$ cat src/rtl/stream_mux_rr.sv
// stream_mux_rr: N_CH-to-1 valid/ready stream multiplexer with a single
// registered output stage. A channel is chosen either by an explicit index
// (mode=0) or by round-robin arbitration starting at a rotating pointer
// (mode=1). The stage reloads in the same cycle its word is consumed, so
// throughput is one word per cycle.
//
// Ports:
//   clk        rising-edge clock
//   rst        synchronous active-high reset
//   mode       0 = fixed select via sel, 1 = round-robin
//   sel        channel index used when mode=0 (>= N_CH selects nothing)
//   in_data    channel i at bits [i*WIDTH +: WIDTH]
//   in_valid   per-channel valid
//   in_ready   per-channel ready (combinational, at most one bit set)
//   out_data   registered selected word
//   out_chan   index of the channel that supplied out_data
//   out_valid  output register holds a word
//   out_ready  consumer accepts the word
module stream_mux_rr #(
  parameter int unsigned N_CH  = 8,
  parameter int unsigned WIDTH = 8,
  localparam int unsigned SEL_W = $clog2(N_CH)
) (
  input  logic                  clk,
  input  logic                  rst,
  input  logic                  mode,
  input  logic [SEL_W-1:0]      sel,
  input  logic [N_CH*WIDTH-1:0] in_data,
  input  logic [N_CH-1:0]       in_valid,
  output logic [N_CH-1:0]       in_ready,
  output logic [WIDTH-1:0]      out_data,
  output logic [SEL_W-1:0]      out_chan,
  output logic                  out_valid,
  input  logic                  out_ready
);

  logic [WIDTH-1:0] r_data;
  logic [SEL_W-1:0] r_chan;
  logic             r_valid;
  logic [SEL_W-1:0] r_ptr;

  logic             w_load;
  logic             w_gnt_any;
  logic [SEL_W-1:0] w_gnt_idx;
  logic [SEL_W-1:0] w_cand;
  logic             w_xfer;

  // Output stage can take a word when empty or when its word leaves now.
  assign w_load = !r_valid || out_ready;

  // Grant selection: fixed index, or first valid channel scanning from r_ptr.
  always_comb begin
    w_gnt_any = 1'b0;
    w_gnt_idx = '0;
    w_cand    = '0;
    if (mode) begin
      for (int unsigned i = 0; i < N_CH; i++) begin
        w_cand = SEL_W'((32'(r_ptr) + i) % N_CH);
        if (!w_gnt_any && in_valid[w_cand]) begin
          w_gnt_any = 1'b1;
          w_gnt_idx = w_cand;
        end
      end
    end else if (32'(sel) < N_CH) begin
      w_gnt_any = in_valid[sel];
      w_gnt_idx = sel;
    end
  end

  // Ready goes only to the granted channel, never while in reset.
  always_comb begin
    in_ready = '0;
    if (w_gnt_any && w_load && !rst) begin
      in_ready[w_gnt_idx] = 1'b1;
    end
  end

  // A grant always implies the granted channel is valid.
  assign w_xfer = w_gnt_any && w_load;

  // Output register and round-robin pointer.
  always_ff @(posedge clk) begin
    if (rst) begin
      r_data  <= '0;
      r_chan  <= '0;
      r_valid <= 1'b0;
      r_ptr   <= '0;
    end else if (w_xfer) begin
      r_data  <= in_data[32'(w_gnt_idx)*WIDTH +: WIDTH];
      r_chan  <= w_gnt_idx;
      r_valid <= 1'b1;
      if (mode) begin
        r_ptr <= (32'(w_gnt_idx) == N_CH - 1) ? '0 : w_gnt_idx + SEL_W'(1);
      end
    end else if (w_load) begin
      // Consumed with nothing to replace it: data/chan keep their last value.
      r_valid <= 1'b0;
    end
  end

  assign out_data  = r_data;
  assign out_chan  = r_chan;
  assign out_valid = r_valid;

endmodule

$ cat config.mk
export PLATFORM = asap7
export DESIGN_NAME = stream_mux_rr
export DESIGN_NICKNAME = d
export VERILOG_FILES = /design/src/rtl/stream_mux_rr.sv
export SDC_FILE = /design/constraint.sdc
export NUM_CORES = 1
export LEC_CHECK = 0
export ABC_CLOCK_PERIOD_IN_PS = 1535
export BUFFER_PORTS_ARGS = -buffer_cell BUFx2_ASAP7_75t_R
export CORE_MARGIN = 1.2
export CORE_UTILIZATION = 25
export CORNER = WC
export CTS_BUF_LIST = BUFx2_ASAP7_75t_R
export CTS_CLUSTER_DIAMETER = 8
export DETAILED_ROUTE_END_ITERATION = 8
export PLACE_DENSITY = 0.48
export SLEW_MARGIN = 20
export SYNTH_ARGS = -nofsm -noshare
export SYNTH_HDL_FRONTEND = slang
export SYNTH_SLANG_ARGS = --single-unit
$ cat constraint.sdc
# times in ps, capacitances in fF
create_clock -name clk -period 1535 [get_ports clk]
set_input_delay 76.75 -clock clk [delete_from_list [all_inputs] [get_ports clk]]
set_output_delay 76.75 -clock clk [all_outputs]
set_load 0.5 [all_outputs]
$ cat asap7_excerpts/config.mk
# Excerpt of asap7/config.mk
# The design's config.mk overrides what is set with ?=.
export DONT_USE_CELLS          = *x1p*_ASAP7* *xp*_ASAP7*
export DONT_USE_CELLS          += SDF* ICG*
export IO_PLACER_H             ?= M4
export IO_PLACER_V             ?= M5
export PLACE_DENSITY ?= 0.60
export MIN_ROUTING_LAYER       ?= M2
export MIN_CLK_ROUTING_LAYER   ?= M4
export MAX_ROUTING_LAYER       ?= M7
$ cat asap7_excerpts/tech.lef
# Excerpt of asap7/lef/asap7_tech_1x_201209.lef
LAYER M2
  TYPE ROUTING ;
  DIRECTION HORIZONTAL ;
  WIDTH 0.018 ;
  PITCH 0.045 0.036 ;
END M2
LAYER M3
  TYPE ROUTING ;
  DIRECTION VERTICAL ;
  PITCH 0.036 ;
  WIDTH 0.018 ;
END M3
LAYER M4
  TYPE ROUTING ;
  DIRECTION HORIZONTAL ;
  PITCH 0.048 ;
  WIDTH 0.024 ;
END M4
LAYER M5
  TYPE ROUTING ;
  DIRECTION VERTICAL ;
  PITCH 0.048 ;
  WIDTH 0.024 ;
END M5
LAYER M6
  TYPE ROUTING ;
  DIRECTION HORIZONTAL ;
  PITCH 0.064 ;
  WIDTH 0.032 ;
END M6
LAYER M7
  TYPE ROUTING ;
  DIRECTION VERTICAL ;
  PITCH 0.064 ;
  WIDTH 0.032 ;
  TYPE ROUTING ;
  DIRECTION VERTICAL ;
END M7
# Excerpt of asap7/lef/asap7sc7p5t_28_R_1x_220121a.lef
SITE asap7sc7p5t
  CLASS CORE ;
  SIZE 0.054 BY 0.270 ;
END asap7sc7p5t
$ cat asap7_excerpts/setRC.tcl
# Excerpt of asap7/setRC.tcl
# Resistance in kohm and capacitance in fF, per um of wire. Final timing uses extracted values instead.
set_layer_rc -layer M2 -resistance 4.62311E-02 -capacitance 1.84542E-01
set_layer_rc -layer M3 -resistance 3.63251E-02 -capacitance 1.53955E-01
set_layer_rc -layer M4 -resistance 2.03083E-02 -capacitance 1.89434E-01
set_layer_rc -layer M5 -resistance 1.93005E-02 -capacitance 1.71593E-01
set_layer_rc -layer M6 -resistance 1.18619E-02 -capacitance 1.76146E-01
set_layer_rc -layer M7 -resistance 1.25311E-02 -capacitance 1.47030E-01
set_wire_rc -signal -resistance 3.23151E-02 -capacitance 1.73323E-01
set_wire_rc -clock -resistance 5.13971E-02 -capacitance 1.44549E-01
$ cat asap7_excerpts/cells.lib
/* An excerpt, not the whole library; the values are those that the flow read. Cells: for some kinds
   of gate, the type with the most instances after synthesis of the first run. It also covers part
   of the worst setup path after synthesis of the first run. Delay tables are given for some arcs of
   that path, cut to the rows and columns near its slews and loads. All files have the units and
   conditions of the first. Everything else is left out. */
/* asap7/lib/NLDM/asap7sc7p5t_AO_RVT_SS_nldm_211120.lib.gz */
library (asap7sc7p5t_AO_RVT_SS_nldm_211120) {
  delay_model : table_lookup;
  capacitive_load_unit (1,ff);
  leakage_power_unit : "1pW";
  time_unit : "1ps";
  voltage_unit : "1V";
  nom_temperature : 100;
  nom_voltage : 0.63;
  operating_conditions (PVT_0P63V_100C) {
    process : 1;
    temperature : 100;
    voltage : 0.63;
  }
  cell (AO221x1_ASAP7_75t_R) {
    area : 0.1458;
    leakage_power () {
      value : 1552.65;
    }
    pin (Y) {
      direction : output;
      function : "(A1 * A2) + (B1 * B2) + (C)";
    }
    pin (A1) {
      direction : input;
      capacitance : 0.437155;
    }
    pin (A2) {
      direction : input;
      capacitance : 0.404668;
    }
    pin (B1) {
      direction : input;
      capacitance : 0.483656;
    }
    pin (B2) {
      direction : input;
      capacitance : 0.451061;
    }
    pin (C) {
      direction : input;
      capacitance : 0.447895;
    }
  }
}
/* asap7/lib/NLDM/asap7sc7p5t_INVBUF_RVT_SS_nldm_220122.lib.gz */
library (asap7sc7p5t_INVBUF_RVT_SS_nldm_211120) {
  lu_table_template (delay_template_7x7_x1) {
    variable_1 : input_net_transition;
    variable_2 : total_output_net_capacitance;
  }
  cell (BUFx3_ASAP7_75t_R) {
    area : 0.08748;
    pin (Y) {
      direction : output;
      function : "A";
      timing () {
        related_pin : "A";
        timing_sense : positive_unate;
        timing_type : combinational;
        cell_fall (delay_template_7x7_x1) {
          index_1 ("5, 10, 20");
          index_2 ("2.88, 5.76");
          values ( \
            "28.1881, 33.8516", \
            "29.8185, 35.4588", \
            "33.4763, 39.1304" \
          );
        }
      }
    }
    pin (A) {
      direction : input;
      capacitance : 0.587707;
    }
  }
  cell (INVx1_ASAP7_75t_R) {
    area : 0.04374;
    leakage_power () {
      value : 707.158;
    }
    pin (Y) {
      direction : output;
      function : "!A";
    }
    pin (A) {
      direction : input;
      capacitance : 0.578766;
    }
  }
}
/* asap7/lib/NLDM/asap7sc7p5t_OA_RVT_SS_nldm_211120.lib.gz */
library (asap7sc7p5t_OA_RVT_SS_nldm_211120) {
  lu_table_template (delay_template_7x7_x1) {
    variable_1 : input_net_transition;
    variable_2 : total_output_net_capacitance;
  }
  cell (OA211x2_ASAP7_75t_R) {
    area : 0.11664;
    pin (Y) {
      direction : output;
      function : "(A1 * B * C) + (A2 * B * C)";
      timing () {
        related_pin : "A2";
        timing_sense : positive_unate;
        timing_type : combinational;
        cell_fall (delay_template_7x7_x1) {
          index_1 ("10, 20");
          index_2 ("1.44, 2.88, 5.76");
          values ( \
            "50.0065, 56.1222, 65.7965", \
            "52.4528, 58.554, 68.2722" \
          );
        }
      }
    }
    pin (A1) {
      direction : input;
      capacitance : 0.452518;
    }
    pin (A2) {
      direction : input;
      capacitance : 0.481403;
    }
    pin (B) {
      direction : input;
      capacitance : 0.364942;
    }
    pin (C) {
      direction : input;
      capacitance : 0.375156;
    }
  }
  cell (OA21x2_ASAP7_75t_R) {
    area : 0.10206;
    leakage_power () {
      value : 2495.68;
    }
    pin (Y) {
      direction : output;
      function : "(A1 * B) + (A2 * B)";
    }
    pin (A1) {
      direction : input;
      capacitance : 0.513005;
    }
    pin (A2) {
      direction : input;
      capacitance : 0.542924;
    }
    pin (B) {
      direction : input;
      capacitance : 0.531608;
    }
  }
}
/* asap7/lib/NLDM/asap7sc7p5t_SIMPLE_RVT_SS_nldm_211120.lib.gz */
library (asap7sc7p5t_SIMPLE_RVT_SS_nldm_211120) {
  lu_table_template (delay_template_7x7_x1) {
    variable_1 : input_net_transition;
    variable_2 : total_output_net_capacitance;
  }
  cell (AND3x1_ASAP7_75t_R) {
    area : 0.08748;
    pin (Y) {
      direction : output;
      function : "(A * B * C)";
      timing () {
        related_pin : "B";
        timing_sense : positive_unate;
        timing_type : combinational;
        cell_fall (delay_template_7x7_x1) {
          index_1 ("10, 20, 40");
          index_2 ("0.72, 1.44");
          values ( \
            "23.0361, 27.0457", \
            "26.694, 30.712", \
            "32.9208, 37.0478" \
          );
        }
      }
    }
    pin (A) {
      direction : input;
      capacitance : 0.548668;
    }
    pin (B) {
      direction : input;
      capacitance : 0.511133;
    }
    pin (C) {
      direction : input;
      capacitance : 0.510343;
    }
  }
  cell (NAND2x1_ASAP7_75t_R) {
    area : 0.08748;
    leakage_power () {
      value : 1019.9;
    }
    pin (Y) {
      direction : output;
      function : "(!A) + (!B)";
    }
    pin (A) {
      direction : input;
      capacitance : 0.924899;
    }
    pin (B) {
      direction : input;
      capacitance : 0.924444;
    }
  }
  cell (NOR2x1_ASAP7_75t_R) {
    area : 0.08748;
    leakage_power () {
      value : 1352.53;
    }
    pin (Y) {
      direction : output;
      function : "(!A * !B)";
    }
    pin (A) {
      direction : input;
      capacitance : 0.940205;
    }
    pin (B) {
      direction : input;
      capacitance : 0.955654;
    }
  }
  cell (OR2x2_ASAP7_75t_R) {
    area : 0.08748;
    pin (Y) {
      direction : output;
      function : "(A) + (B)";
      timing () {
        related_pin : "A";
        timing_sense : positive_unate;
        timing_type : combinational;
        cell_rise (delay_template_7x7_x1) {
          index_1 ("40, 80");
          index_2 ("2.88, 5.76");
          values ( \
            "44.5833, 54.3322", \
            "55.9877, 65.806" \
          );
        }
      }
    }
    pin (A) {
      direction : input;
      capacitance : 0.473034;
    }
    pin (B) {
      direction : input;
      capacitance : 0.486821;
    }
  }
}
# The excerpt's cells in the synthesized netlist of the first run

Cells by type:

| library cell                  | count | area (um^2) |
|---|---|---|
| OA21x2                        | 49    | 5.001 |
| OA211x2                       | 30    | 3.499 |
| NAND2x1                       | 30    | 2.624 |
| INVx1                         | 28    | 1.225 |
| AO221x1                       | 20    | 2.916 |
| NOR2x1                        | 18    | 1.575 |
| AND3x1                        | 13    | 1.137 |
| OR2x2                         | 7     | 0.612 |
| BUFx3                         | 5     | 0.437 |
| types not in the excerpt (26) | 128   | 18.517 |
| total                         | 328   | 37.544 |

# Worst setup path after synthesis of the first run, arc by arc

OpenSTA, ideal clock, no wires.

Kind: register -> output
Clock arrival at the launching flip-flop: 0.0 ps

Arc by arc:

| library cell | pins    | edge in and out | input transition (ps) | output load (fF) | cell delay (ps) |
|---|---|---|---|---|---|
| DFFHQNx1     | CLK->QN | rise->rise      | 0.0                   | 4.20             | 96.9 |
| OR2x2        | A->Y    | rise->rise      | 76.4                  | 3.56             | 57.3 |
| XNOR2x2      | B->Y    | rise->fall      | 33.2                  | 1.06             | 58.0 |
| OR3x1        | C->Y    | fall->fall      | 17.1                  | 2.72             | 59.2 |
| OA211x2      | B->Y    | fall->fall      | 38.3                  | 1.43             | 63.9 |
| AND3x1       | B->Y    | fall->fall      | 24.5                  | 1.12             | 30.3 |
| BUFx6f       | A->Y    | fall->fall      | 17.3                  | 4.90             | 30.2 |
| OA211x2      | A2->Y   | fall->fall      | 15.6                  | 0.47             | 47.3 |
| OR5x1        | E->Y    | fall->fall      | 19.5                  | 1.12             | 77.5 |
| BUFx6f       | A->Y    | fall->fall      | 30.6                  | 5.38             | 35.4 |
| BUFx3        | A->Y    | fall->fall      | 16.7                  | 4.37             | 35.2 |
| AND2x2       | A->Y    | fall->fall      | 22.0                  | 1.37             | 35.4 |
| OR2x2        | A->Y    | fall->fall      | 15.2                  | 1.89             | 39.8 |
| NOR2x1       | A->Y    | fall->rise      | 20.1                  | 0.50             | 17.0 |

Arrival: 683.6 ps
Required time: 1458.2 ps
Setup slack: 774.6 ps

==> reports/results.md, run 1 <==
| Result | Reported |
|---|---|
| Hpwl dp | 893.5 um |
| Synthesized net count | 407 |
| M4 Routed Length | 85 um |
| Number of sinks handled by clock tree synthesis | 15 |
| Power density of the placed cells | 1694 nW/um^2 |
| Max-slew violation count | 0 |
| Ratio of final minimum period to clock period | 71.84% |
| Crit path time final | 1103 ps |
| M3 wire len | 506 um |
| Final-layout fill cell count | 741 |
| Total net switching power | 32.71 uW |
| Hold Path Class | input port to register |
| Net count reported at finish | 480 |
| Routed wire length | 1105 um |
| Total area of multi-input combinational cells | 28.71 um^2 |
| Placer Congestion | 0.5462 |
| Post-Syn Instances | 328 |
| H-tree depth | 1 |
| Placeable core area | 145.0 um^2 |
| Vias after detailed routing | 3429 |
| Post-route DRC | 0 |
| Total standard cell area after synthesis | 37.54 um^2 |
| Count of cells along the worst hold path | 2 |
| Peak ir drop on the vdd network | 341.7 uV |
| Critical path peak fanout | 36 |
| CP Capture Type | output port |
| Vias per inst | 7.027 |
| Switching fraction of total power | 43.42% |
| FMAX | 906.8 MHz |
| Number of antenna diodes | 0 |
| Post-route total power | 75.35 uW |
| Clock insertion delay at the later pin of the skew report | 66 ps |
| Area taken by flip-flops and latches | 4.374 um^2 |
| Cts bufs inserted | 3 |
| Total number of placement rows | 44 |
| Global routing usage summed across all routing layers | 5.972% |
| Fraction of layout cells with a size suffix above 1 | 56.25% |
| Max_cap viols | 0 |
| Worst Reg2Reg Path Length in Cells | 12 |
| Top flip-flop cell by instance count after synthesis | DFFHQNx1 |
| Antenna viol nets, final | 0 |
| Netlist cell types | 35 |
| Post-layout worst setup margin | 432.3 ps |
| Drt first pass iters | 5 |
| Final hold violations | 0 |
| Measured slew at the worst slew-check pin | 220.3 ps |
| Top layer used by detailed routing | M5 |
| Fraction of registers with async set/reset | 0% |
| Longest Clk Path Bufs | 2 |
| Die H | 14.65 um |
| Result of the run | complete, no violations |
| Average size of a mapped cell | 0.1145 um^2 |
| Critical path arrival | 1026 ps |
| Type of origin of the critical path | register |
| Power share of the sequential group | 17.4% |
| Final setup viols | 0 |
| Synth-to-layout area growth | 18.48% |
| DIE WIDTH | 14.65 um |
| Overall die area | 214.7 um^2 |
| Share of the yosys chip area belonging to registers | 11.65% |
| Start-to-end type of the worst setup path | register to output port |
| DR WL/cell | 2.264 um |
| Worst slack at placement | 523.4 ps |
| First-pass GRT wire length | 1643 um |
| Initial core utilization | 25.90% |
| Yosys reg bits | 15 |
| Post-cts sizing count | 0 |
| CTS tree | built |
| Iteration-0 DRC Markers | 107 |
| Leak | 470.6 nW |
| Minimum hold slack | 36.85 ps |
| Total grt overflow | 0 |
| Pin count of the biggest net entering global routing | 37 |
| Worst-path clk slew | 46 ps |
| Number of global-route vias before repair | 3357 |
| Internal power | 42.16 uW |
| Port Buffers | 98 |
| Hold buffer count at cts | 0 |
| Clock skew | 7.208 ps |
| Total Neg Setup Slack | 0 ps |
| Yosys synthesis warning count | 1 |
| Post-CTS setup buffer count | 0 |
| Clock Tree Root | BUFx2 |
| Clk network pwr share | 6.3% |
| Relative slew slack | 31.16% |
| Combinational cell fraction of total power | 76.3% |
| Num ports | 99 |
| Post-route M2 wirelength | 407 um |
| Worst Path Required | 1458 ps |
| Final core area utilization | 30.68% |
| RSZ-0062 raised after global routing | no |
==> logic make-up (layout without fill, tap and decap cells) <==
| family | Yosys count | in the layout | share of synthesized area [%] |
|---|---|---|---|
| DFF | 15 | 15 | 11.65 |
| buffers and inverters | 61 | 133 | 11.88 |
| AOI/OAI and AO/OA | 148 | 148 | 50.52 |
| and+or+nand+nor | 99 | 99 | 23.81 |
| xor gates and xnor gates | 5 | 5 | 2.136 |
==> power by group through the flow <==
stage | registers (mW) | logic, mW | clock network (mW)
after floorplan | 0.0129 | 0.0528 | 0
after global placement | 0.0135 | 0.0576 | 0
after detailed placement | 0.0135 | 0.0575 | 0
after CTS | 0.0131 | 0.0576 | 0.00495
after global routing | 0.0132 | 0.0606 | 0.00514
final | 0.0131 | 0.0575 | 0.00472
==> synthesized netlist by cell type (3+ instances only) <==
cell | number | area share (%)
OA21x2 | 49 | 13
NAND2x1 | 30 | 7.0
OA211x2 | 30 | 9.3
INVx1 | 28 | 3.3
AO221x1 | 20 | 7.8
BUFx2 | 18 | 3.5
NOR2x1 | 18 | 4.2
DFFHQNx1 | 15 | 12
AND3x1 | 13 | 3.0
AO21x1 | 13 | 3.0
AND2x2 | 10 | 2.3
OR3x1 | 10 | 2.3
AO211x2 | 8 | 5.0
OA31x2 | 8 | 4.7
OR2x2 | 7 | 1.6
AO22x1 | 6 | 2.1
AND4x1 | 5 | 1.4
BUFx3 | 5 | 1.2
BUFx6f | 5 | 1.9
OAI21x1 | 5 | 1.6
XNOR2x2 | 5 | 2.1
AOI21x1 | 3 | 0.93
==> routing by layer <==
metal  track usage (%)  vias to the layer above
M3               11.65                      225
M5               3.733                        0
M7                   0                        -
M4               1.131                       75
M1                   -                     1358
M6                   0                        0
M2               12.65                     1771
==> flip-flops by register name, indices dropped and copies added, names as in the netlist <==
| name | cells |
|---|---|
| out_data | 8 |
| r_ptr | 3 |
| out_chan | 3 |
| out_valid | 1 |
==> metrics by stage <==
stage | area (um^2) | cells
after floorplan | 37.54 | 328
after global placement | 44.21 | 484
after detailed placement | 44.21 | 484
after CTS | 44.48 | 488
after global routing | 44.48 | 488
final | 44.48 | 488
==> worst paths after layout <==
path                             startpoint          end  slack (ps)
worst max register to register     r_ptr[0]  out_data[4]         526
worst min register to register  out_chan[1]  out_chan[1]         114
worst max-delay path               r_ptr[0]  in_ready[7]         432
worst min-delay path                    rst    out_valid          37
==> layout make-up <==
type / instances / area share, %
sequential: 15 / 9.833
clock inverter: 1 / 0.1311
inverter: 30 / 3.015
clock buffer: 3 / 0.4916
tap: 88 / 5.769
timing repair buffer: 99 / 16.22
multi-input combinational: 252 / 64.54
==> worst max-delay path, stage by stage (launching register included) <==
cell and delay, ps:
DFFHQNx1 81, BUFx2 98, OR2x2 76, XNOR2x2 60, OR3x1 63, OA211x2 67, AND3x1 55, AO221x1 56
OA211x2 116, NOR2x2 127, OR3x1 77, NOR2x1 29, BUFx2 33
==> cell usage in the layout (no fill, tap or decap), types with 3 or more instances in the layout <==
cell	instances
AO22x1	6
AND3x1	13
OR3x1	10
DFFHQNx1	15
OA21x2	49
AOI21x1	3
OA31x2	8
OR2x2	7
INVx1	28
AO211x2	8
BUFx2	102
INVx2	3
NAND2x1	30
AND2x2	10
NOR2x1	18
AO21x1	13
OA211x2	30
AND4x1	5
AO221x1	20
XNOR2x2	5
OAI21x1	5
No activity file was read; power rests on OpenSTA's default activity.
==> run 2, diff against run 1 <==
- ABC_AREA: unset -> 1
- ABC_CLOCK_PERIOD_IN_PS: 1535 -> 1000
- clock period: 1535 -> 1000 ps (I/O delays scaled with it)
==> reports/results.md, run 2 <==
| Result | Reported |
|---|---|
| Result of the run | complete, no violations |
| Post-cts sizing count | 0 |
| Synth cell count leaders | 180 x NAND2x1, 58 x NOR2x1, 43 x INVx1 |
| Setup slack of the worst register-to-register path | 128 ps |
| Fraction of registers with async set/reset | 0% |
| Clock Tree Root | BUFx2 |
| Synth top area cells | NAND2x1 35%, NOR2x1 11%, DFFHQNx1 9.8%, OAI21x1 9.1%, AOI21x1 8.1% |
| Number of sinks handled by clock tree synthesis | 15 |
| DR WL/cell | 1.752 um |
| Cts bufs inserted | 3 |
| Top flip-flop cell by instance count after synthesis | DFFHQNx1 |
| Port Buffers | 98 |
| Final-layout fill cell count | 889 |
| Initial core utilization | 25.40% |
| Post-layout worst setup margin | 61.99 ps |
| Power density of the placed cells | 2751 nW/um^2 |
| Placeable core area | 176.5 um^2 |
| Total standard cell area after synthesis | 44.82 um^2 |
| Ratio of final minimum period to clock period | 93.80% |
| Final setup viols | 0 |
| Share of the yosys chip area belonging to registers | 9.759% |
| Clock skew | 6.439 ps |
| Hold Path Class | input port to register |
| Leak | 508.1 nW |
| Start-to-end type of the worst setup path | register to output port |
| Netlist cell types | 30 |
| Worst path max stage delay | 106 ps |
| Relative slew slack | 29.69% |
| Peak ir drop on the vdd network | 604.9 uV |
| First-pass GRT wire length | 1773 um |
| Total Neg Setup Slack | 0 ps |
| Flip-flop count of the largest register, all copies and words added | 8 |
| Overall die area | 249.3 um^2 |
| Hold buffer count at cts | 0 |
| RSZ-0062 raised after global routing | no |
| Clock insertion delay at the later pin of the skew report | 65 ps |
| Num ports | 99 |
| Total number of placement rows | 49 |
| Hpwl dp | 972 um |
| Post-route total power | 147.5 uW |
| Post-route DRC | 0 |
| Measured slew at the worst slew-check pin | 225.0 ps |
| Worst slack at placement | 132.1 ps |
| Max_cap viols | 0 |
| CP Capture Type | output port |
| Yosys reg bits | 15 |
| Final core area utilization | 30.38% |
| Most frequently used cell type in the post-synthesis netlist | NAND2x1 |
| Cell type of the slowest stage on the worst timing path | XNOR2x2 |
| Type of origin of the critical path | register |
| Critical path arrival | 888 ps |
| Placer Congestion | 0.5633 |
| Worst Path Required | 950 ps |
| Drt first pass iters | 3 |
| Longest Clk Path Bufs | 2 |
| Die H | 15.79 um |
| Yosys synthesis warning count | 1 |
| Post-CTS setup buffer count | 0 |
| Crit path time final | 938.0 ps |
| Max-slew violation count | 0 |
| DIE WIDTH | 15.79 um |
| Routed wire length | 1109 um |
| Global routing usage summed across all routing layers | 5.452% |
| Average size of a mapped cell | 0.1009 um^2 |
| Vias after detailed routing | 3689 |
| Cell type with the largest total area after synthesis | NAND2x1 |
| Total grt overflow | 0 |
| Chain of cells forming the critical path | BUFx2 -> XNOR2x2 -> NAND2x1 -> AOI21x1 -> NOR2x2 -> INVx2 -> NOR3x2 -> NAND2x2 -> NAND2x1 -> INVx1 -> AOI21x1 -> AOI21x1 -> BUFx5 -> NAND2x1 -> NOR2x1 -> BUFx2 |
| Iteration-0 DRC Markers | 42 |
| CTS tree | built |
| Number of global-route vias before repair | 3679 |
| Commonest cells after routing, fill and taps aside | 180 x NAND2x1, 105 x BUFx2, 58 x NOR2x1, 43 x INVx1, 35 x OAI21x1 |
| Final hold violations | 0 |
| Synthesized net count | 523 |
| Post-Syn Instances | 444 |
| FMAX | 1066 MHz |
| Number of antenna diodes | 0 |
| H-tree depth | 1 |
| Net count reported at finish | 615 |
| Vias per inst | 5.828 |
| Commonest non-fill, non-tap cell in the layout | NAND2x1 |
| Pin count of the biggest net entering global routing | 37 |
| Worst-path clk slew | 46 ps |
| Critical path peak fanout | 36 |
| Fraction of layout cells with a size suffix above 1 | 26.92% |
| Antenna viol nets, final | 0 |
| Proportion of netlist area held by the largest area contributor | 35.13% |
| Synth-to-layout area growth | 19.62% |
run 2: cell count changes after synthesis, moves of 15 or more:
cell | before | now
NAND2x1 | 30 | 180
NOR2x1 | 18 | 58
OA21x2 | 49 | 9
OA211x2 | 30 | 0
OAI21x1 | 5 | 35
AOI21x1 | 3 | 31
AO221x1 | 20 | 0
INVx1 | 28 | 43
run 2: final cells by class:
class,count,area (um^2),area share (%)
inverters,47,2.143,3.998
repair buffers,103,7.552,14.09
clock inverters,1,0.05832,0.1088
flip-flops and latches,15,4.374,8.159
clock buffers,3,0.2187,0.4079
multi-input cells,366,36.41,67.91
well taps,98,2.858,5.330
run 2: routing by layer:
layer / part of all wire [%] / up-vias / global-route usage, % / wire [um]
M1: - / 1561 / - / -
M2: 39 / 1877 / 11.87 / 436
M3: 45 / 178 / 10.44 / 502
M4: 7.8 / 71 / 1.695 / 86
M5: 7.5 / 2 / 2.640 / 83
M6: 0 / 0 / 0 / 0
M7: 0 / - / 0 / 0
run 2: stage by stage:
step | cells | hold slack [ps] | instance area (um^2)
6_report | 633 | 31.50 | 53.61
4_1_cts | 633 | 32.46 | 53.61
3_3_place_gp | 629 | 96.42 | 53.33
3_5_place_dp | 629 | 95.51 | 53.33
2_1_floorplan | 444 | 78.77 | 44.82
5_1_grt | 633 | 30.06 | 53.61
run 2: worst paths after layout:
path	start	end	cells after the start
worst max register to register	r_ptr[0]	out_data[2]	18
worst min-delay path	out_ready	out_valid	3
worst min register to register	out_chan[2]	out_chan[2]	2
worst max-delay path	r_ptr[0]	in_ready[4]	16
run 2: worst max-delay path, delay by kind of cell (launching register included):
family	cells	cell delay (ps)
and+or+nand+nor	7	267
DFF	1	100
buffers and inverters	5	250
AOI/OAI and AO/OA	3	76
xor gates and xnor gates	1	106
run 2: kinds of logic (layout without fill, tap and decap cells):
kind of cell | after synthesis | in the layout | share of synthesized area, %
AND/OR/NAND/NOR | 268 | 268 | 55.63
AO/OA/AOI/OAI | 91 | 91 | 23.10
buffers and inverters | 63 | 154 | 9.011
flip-flops | 15 | 15 | 9.759
XOR/XNOR | 7 | 7 | 2.505
run 2: where the power goes:
| part | total [mW] | leakage, nW | switching [mW] | internal, mW |
|---|---|---|---|---|
| Combinational | 0.121 | 462 | 0.0777 | 0.0425 |
| Sequential | 0.0195 | 42.1 | 0.00165 | 0.0178 |
| Clock | 0.00726 | 3.54 | 0.00464 | 0.00262 |
| Total | 0.147 | 508 | 0.0840 | 0.0630 |
==> run 3, diff against run 2 <==
- ABC_CLOCK_PERIOD_IN_PS: 1000 -> 1070
- PLACE_DENSITY: 0.48 -> 0.47
- clock period: 1000 -> 1070 ps (I/O delays scaled with it)
==> reports/results.md, run 3 (same netlist as run 2, synthesis figures left out) <==
| Result | Reported |
|---|---|
| Result of the run | complete, no violations |
| Fraction of layout cells with a size suffix above 1 | 26.78% |
| Critical path arrival | 922 ps |
| Worst Path Required | 1017 ps |
| Iteration-0 DRC Markers | 43 |
| RSZ-0062 raised after global routing | no |
| Hold Path Class | input port to register |
| Number of buffer and inverter instances along the worst setup path | 6 |
| Peak ir drop on the vdd network | 546.0 uV |
| Placeable core area | 176.5 um^2 |
| Relative slew slack | 27.99% |
| H-tree depth | 1 |
| Ratio of final minimum period to clock period | 91.21% |
| Drt first pass iters | 3 |
| Longest Clk Path Bufs | 2 |
| Final setup viols | 0 |
| Placer Congestion | 0.5548 |
| Initial core utilization | 25.40% |
| Cts bufs inserted | 3 |
| Port Buffers | 98 |
| Start point of the worst min-delay path | out_ready |
| CP Capture Type | output port |
| Type of origin of the critical path | register |
| Launch point of the worst reg-to-reg path | r_ptr[0] |
| Worst slack at placement | 179.5 ps |
| Power density of the placed cells | 2588 nW/um^2 |
| Leak | 507.2 nW |
| Clock skew | 6.565 ps |
| Cell type of the slowest stage on the worst timing path | BUFx2 |
| Flip-flop count of the largest register, all copies and words added | 8 |
| Worst-path clk slew | 46 ps |
| Total Neg Setup Slack | 0 ps |
| Hpwl dp | 970.9 um |
| Max-slew violation count | 0 |
| Antenna viol nets, final | 0 |
| Post-route M2 wirelength | 460 um |
| Chain of cells forming the critical path | BUFx2 -> INVx2 -> NOR2x1 -> NOR2x1 -> NAND2x1 -> AOI21x1 -> NOR2x2 -> INVx2 -> NOR3x2 -> NAND2x2 -> NAND2x1 -> INVx1 -> AOI21x1 -> AOI21x1 -> BUFx3 -> NAND2x1 -> NOR2x1 -> BUFx2 |
| Count of cells along the worst hold path | 3 |
| Post-route DRC | 0 |
| Setup slack of the worst register-to-register path | 169 ps |
| Die H | 15.79 um |
| Total grt overflow | 0 |
| Critical path peak fanout | 36 |
| Overall die area | 249.3 um^2 |
| Vias after detailed routing | 3703 |
| Clock insertion delay at the later pin of the skew report | 66 ps |
| Total number of placement rows | 49 |
| CTS tree | built |
| Post-CTS setup buffer count | 0 |
| First-pass GRT wire length | 1776 um |
| Measured slew at the worst slew-check pin | 230.4 ps |
| DIE WIDTH | 15.79 um |
| Number of global-route vias before repair | 3694 |
| Number of sinks handled by clock tree synthesis | 15 |
| M4 Routed Length | 82 um |
| Max_cap viols | 0 |
| Hold buffer count at cts | 0 |
| Start-to-end type of the worst setup path | register to output port |
| Final-layout fill cell count | 894 |
| Clock Tree Root | BUFx2 |
| Crit path time final | 976.0 ps |
| Largest delay share family, worst path | buffers and inverters |
| Synth-to-layout area growth | 19.45% |
| Commonest cells after routing, fill and taps aside | 180 x NAND2x1, 104 x BUFx2, 58 x NOR2x1, 43 x INVx1, 35 x OAI21x1 |
| Net count reported at finish | 614 |
| DR WL/cell | 1.790 um |
| Number of antenna diodes | 0 |
| Minimum hold slack | 33.29 ps |
| Num ports | 99 |
| Crit Reg-Reg Endpoint | out_data[4] |
| Post-layout worst setup margin | 94.02 ps |
| Commonest non-fill, non-tap cell in the layout | NAND2x1 |
| Endpoint with the worst hold slack | out_valid |
| Post-cts sizing count | 0 |
| Routed wire length | 1131 um |
| Worst path max stage delay | 97 ps |
| M3 wire len | 515 um |
| FMAX | 1025 MHz |
| Pin count of the biggest net entering global routing | 37 |
| Worst Reg2Reg Path Length in Cells | 20 |
| Final hold violations | 0 |
| Final core area utilization | 30.34% |
| Global routing usage summed across all routing layers | 5.508% |
| Vias per inst | 5.859 |
[run 3: how the worst max path moves through the flow]
stage / from / to / slack, ps / cells past startpoint
2_1_floorplan: r_ptr[0] / out_data[1] / 321 / 18
3_3_place_gp: r_ptr[1] / out_data[4] / 179 / 18
3_5_place_dp: r_ptr[0] / out_data[4] / 179 / 20
4_1_cts: r_ptr[0] / in_ready[4] / 101 / 18
5_1_grt: r_ptr[0] / in_ready[0] / 58 / 18
6_report: r_ptr[0] / in_ready[0] / 94 / 18
[run 3: routing by layer]
metal / share of wire, % / track usage (%)
M6: 0 / 0
M2: 41 / 12.07
M3: 46 / 10.73
M7: 0 / 0
M4: 7.3 / 1.822
M5: 6.4 / 2.228
[run 3: cell type report]
type | count | area, um^2 | area share [%]
clock buffers | 4 | 0.2916 | 0.5447
inverters | 47 | 2.143 | 4.003
multi-input cells | 366 | 36.41 | 68.00
flip-flops and latches | 15 | 4.374 | 8.170
well taps | 98 | 2.858 | 5.338
repair buffers | 102 | 7.465 | 13.94
[run 3: worst register-to-register path: stages, from the launching register on]
cell	delay [ps]
DFFHQNx1	80
BUFx2	97
INVx2	86
NOR2x1	42
NOR2x1	33
NAND2x1	30
AOI21x1	35
NOR2x2	37
INVx2	28
NOR3x2	42
NAND3x1	32
NAND2x1	27
AOI21x1	21
OAI21x1	21
BUFx3	101
NAND2x1	52
NAND2x1	27
NAND2x1	17
NAND2x1	33
NOR2x1	23
AOI21x1	19
[run 3: power breakdown]
part / internal [mW] / switching [mW]
registers: 0.0166 / 0.00150
logic: 0.0400 / 0.0725
clock network: 0.00296 / 0.00439
total: 0.0596 / 0.0784
[run 3: metrics by stage]
step	cells	total power, mW	cell area [um^2]
6_report	632	0.1385	53.54
5_1_grt	632	0.1457	53.54
4_1_cts	632	0.1397	53.54
3_5_place_dp	628	0.1325	53.25
3_3_place_gp	628	0.1327	53.25
2_1_floorplan	444	0.1178	44.82
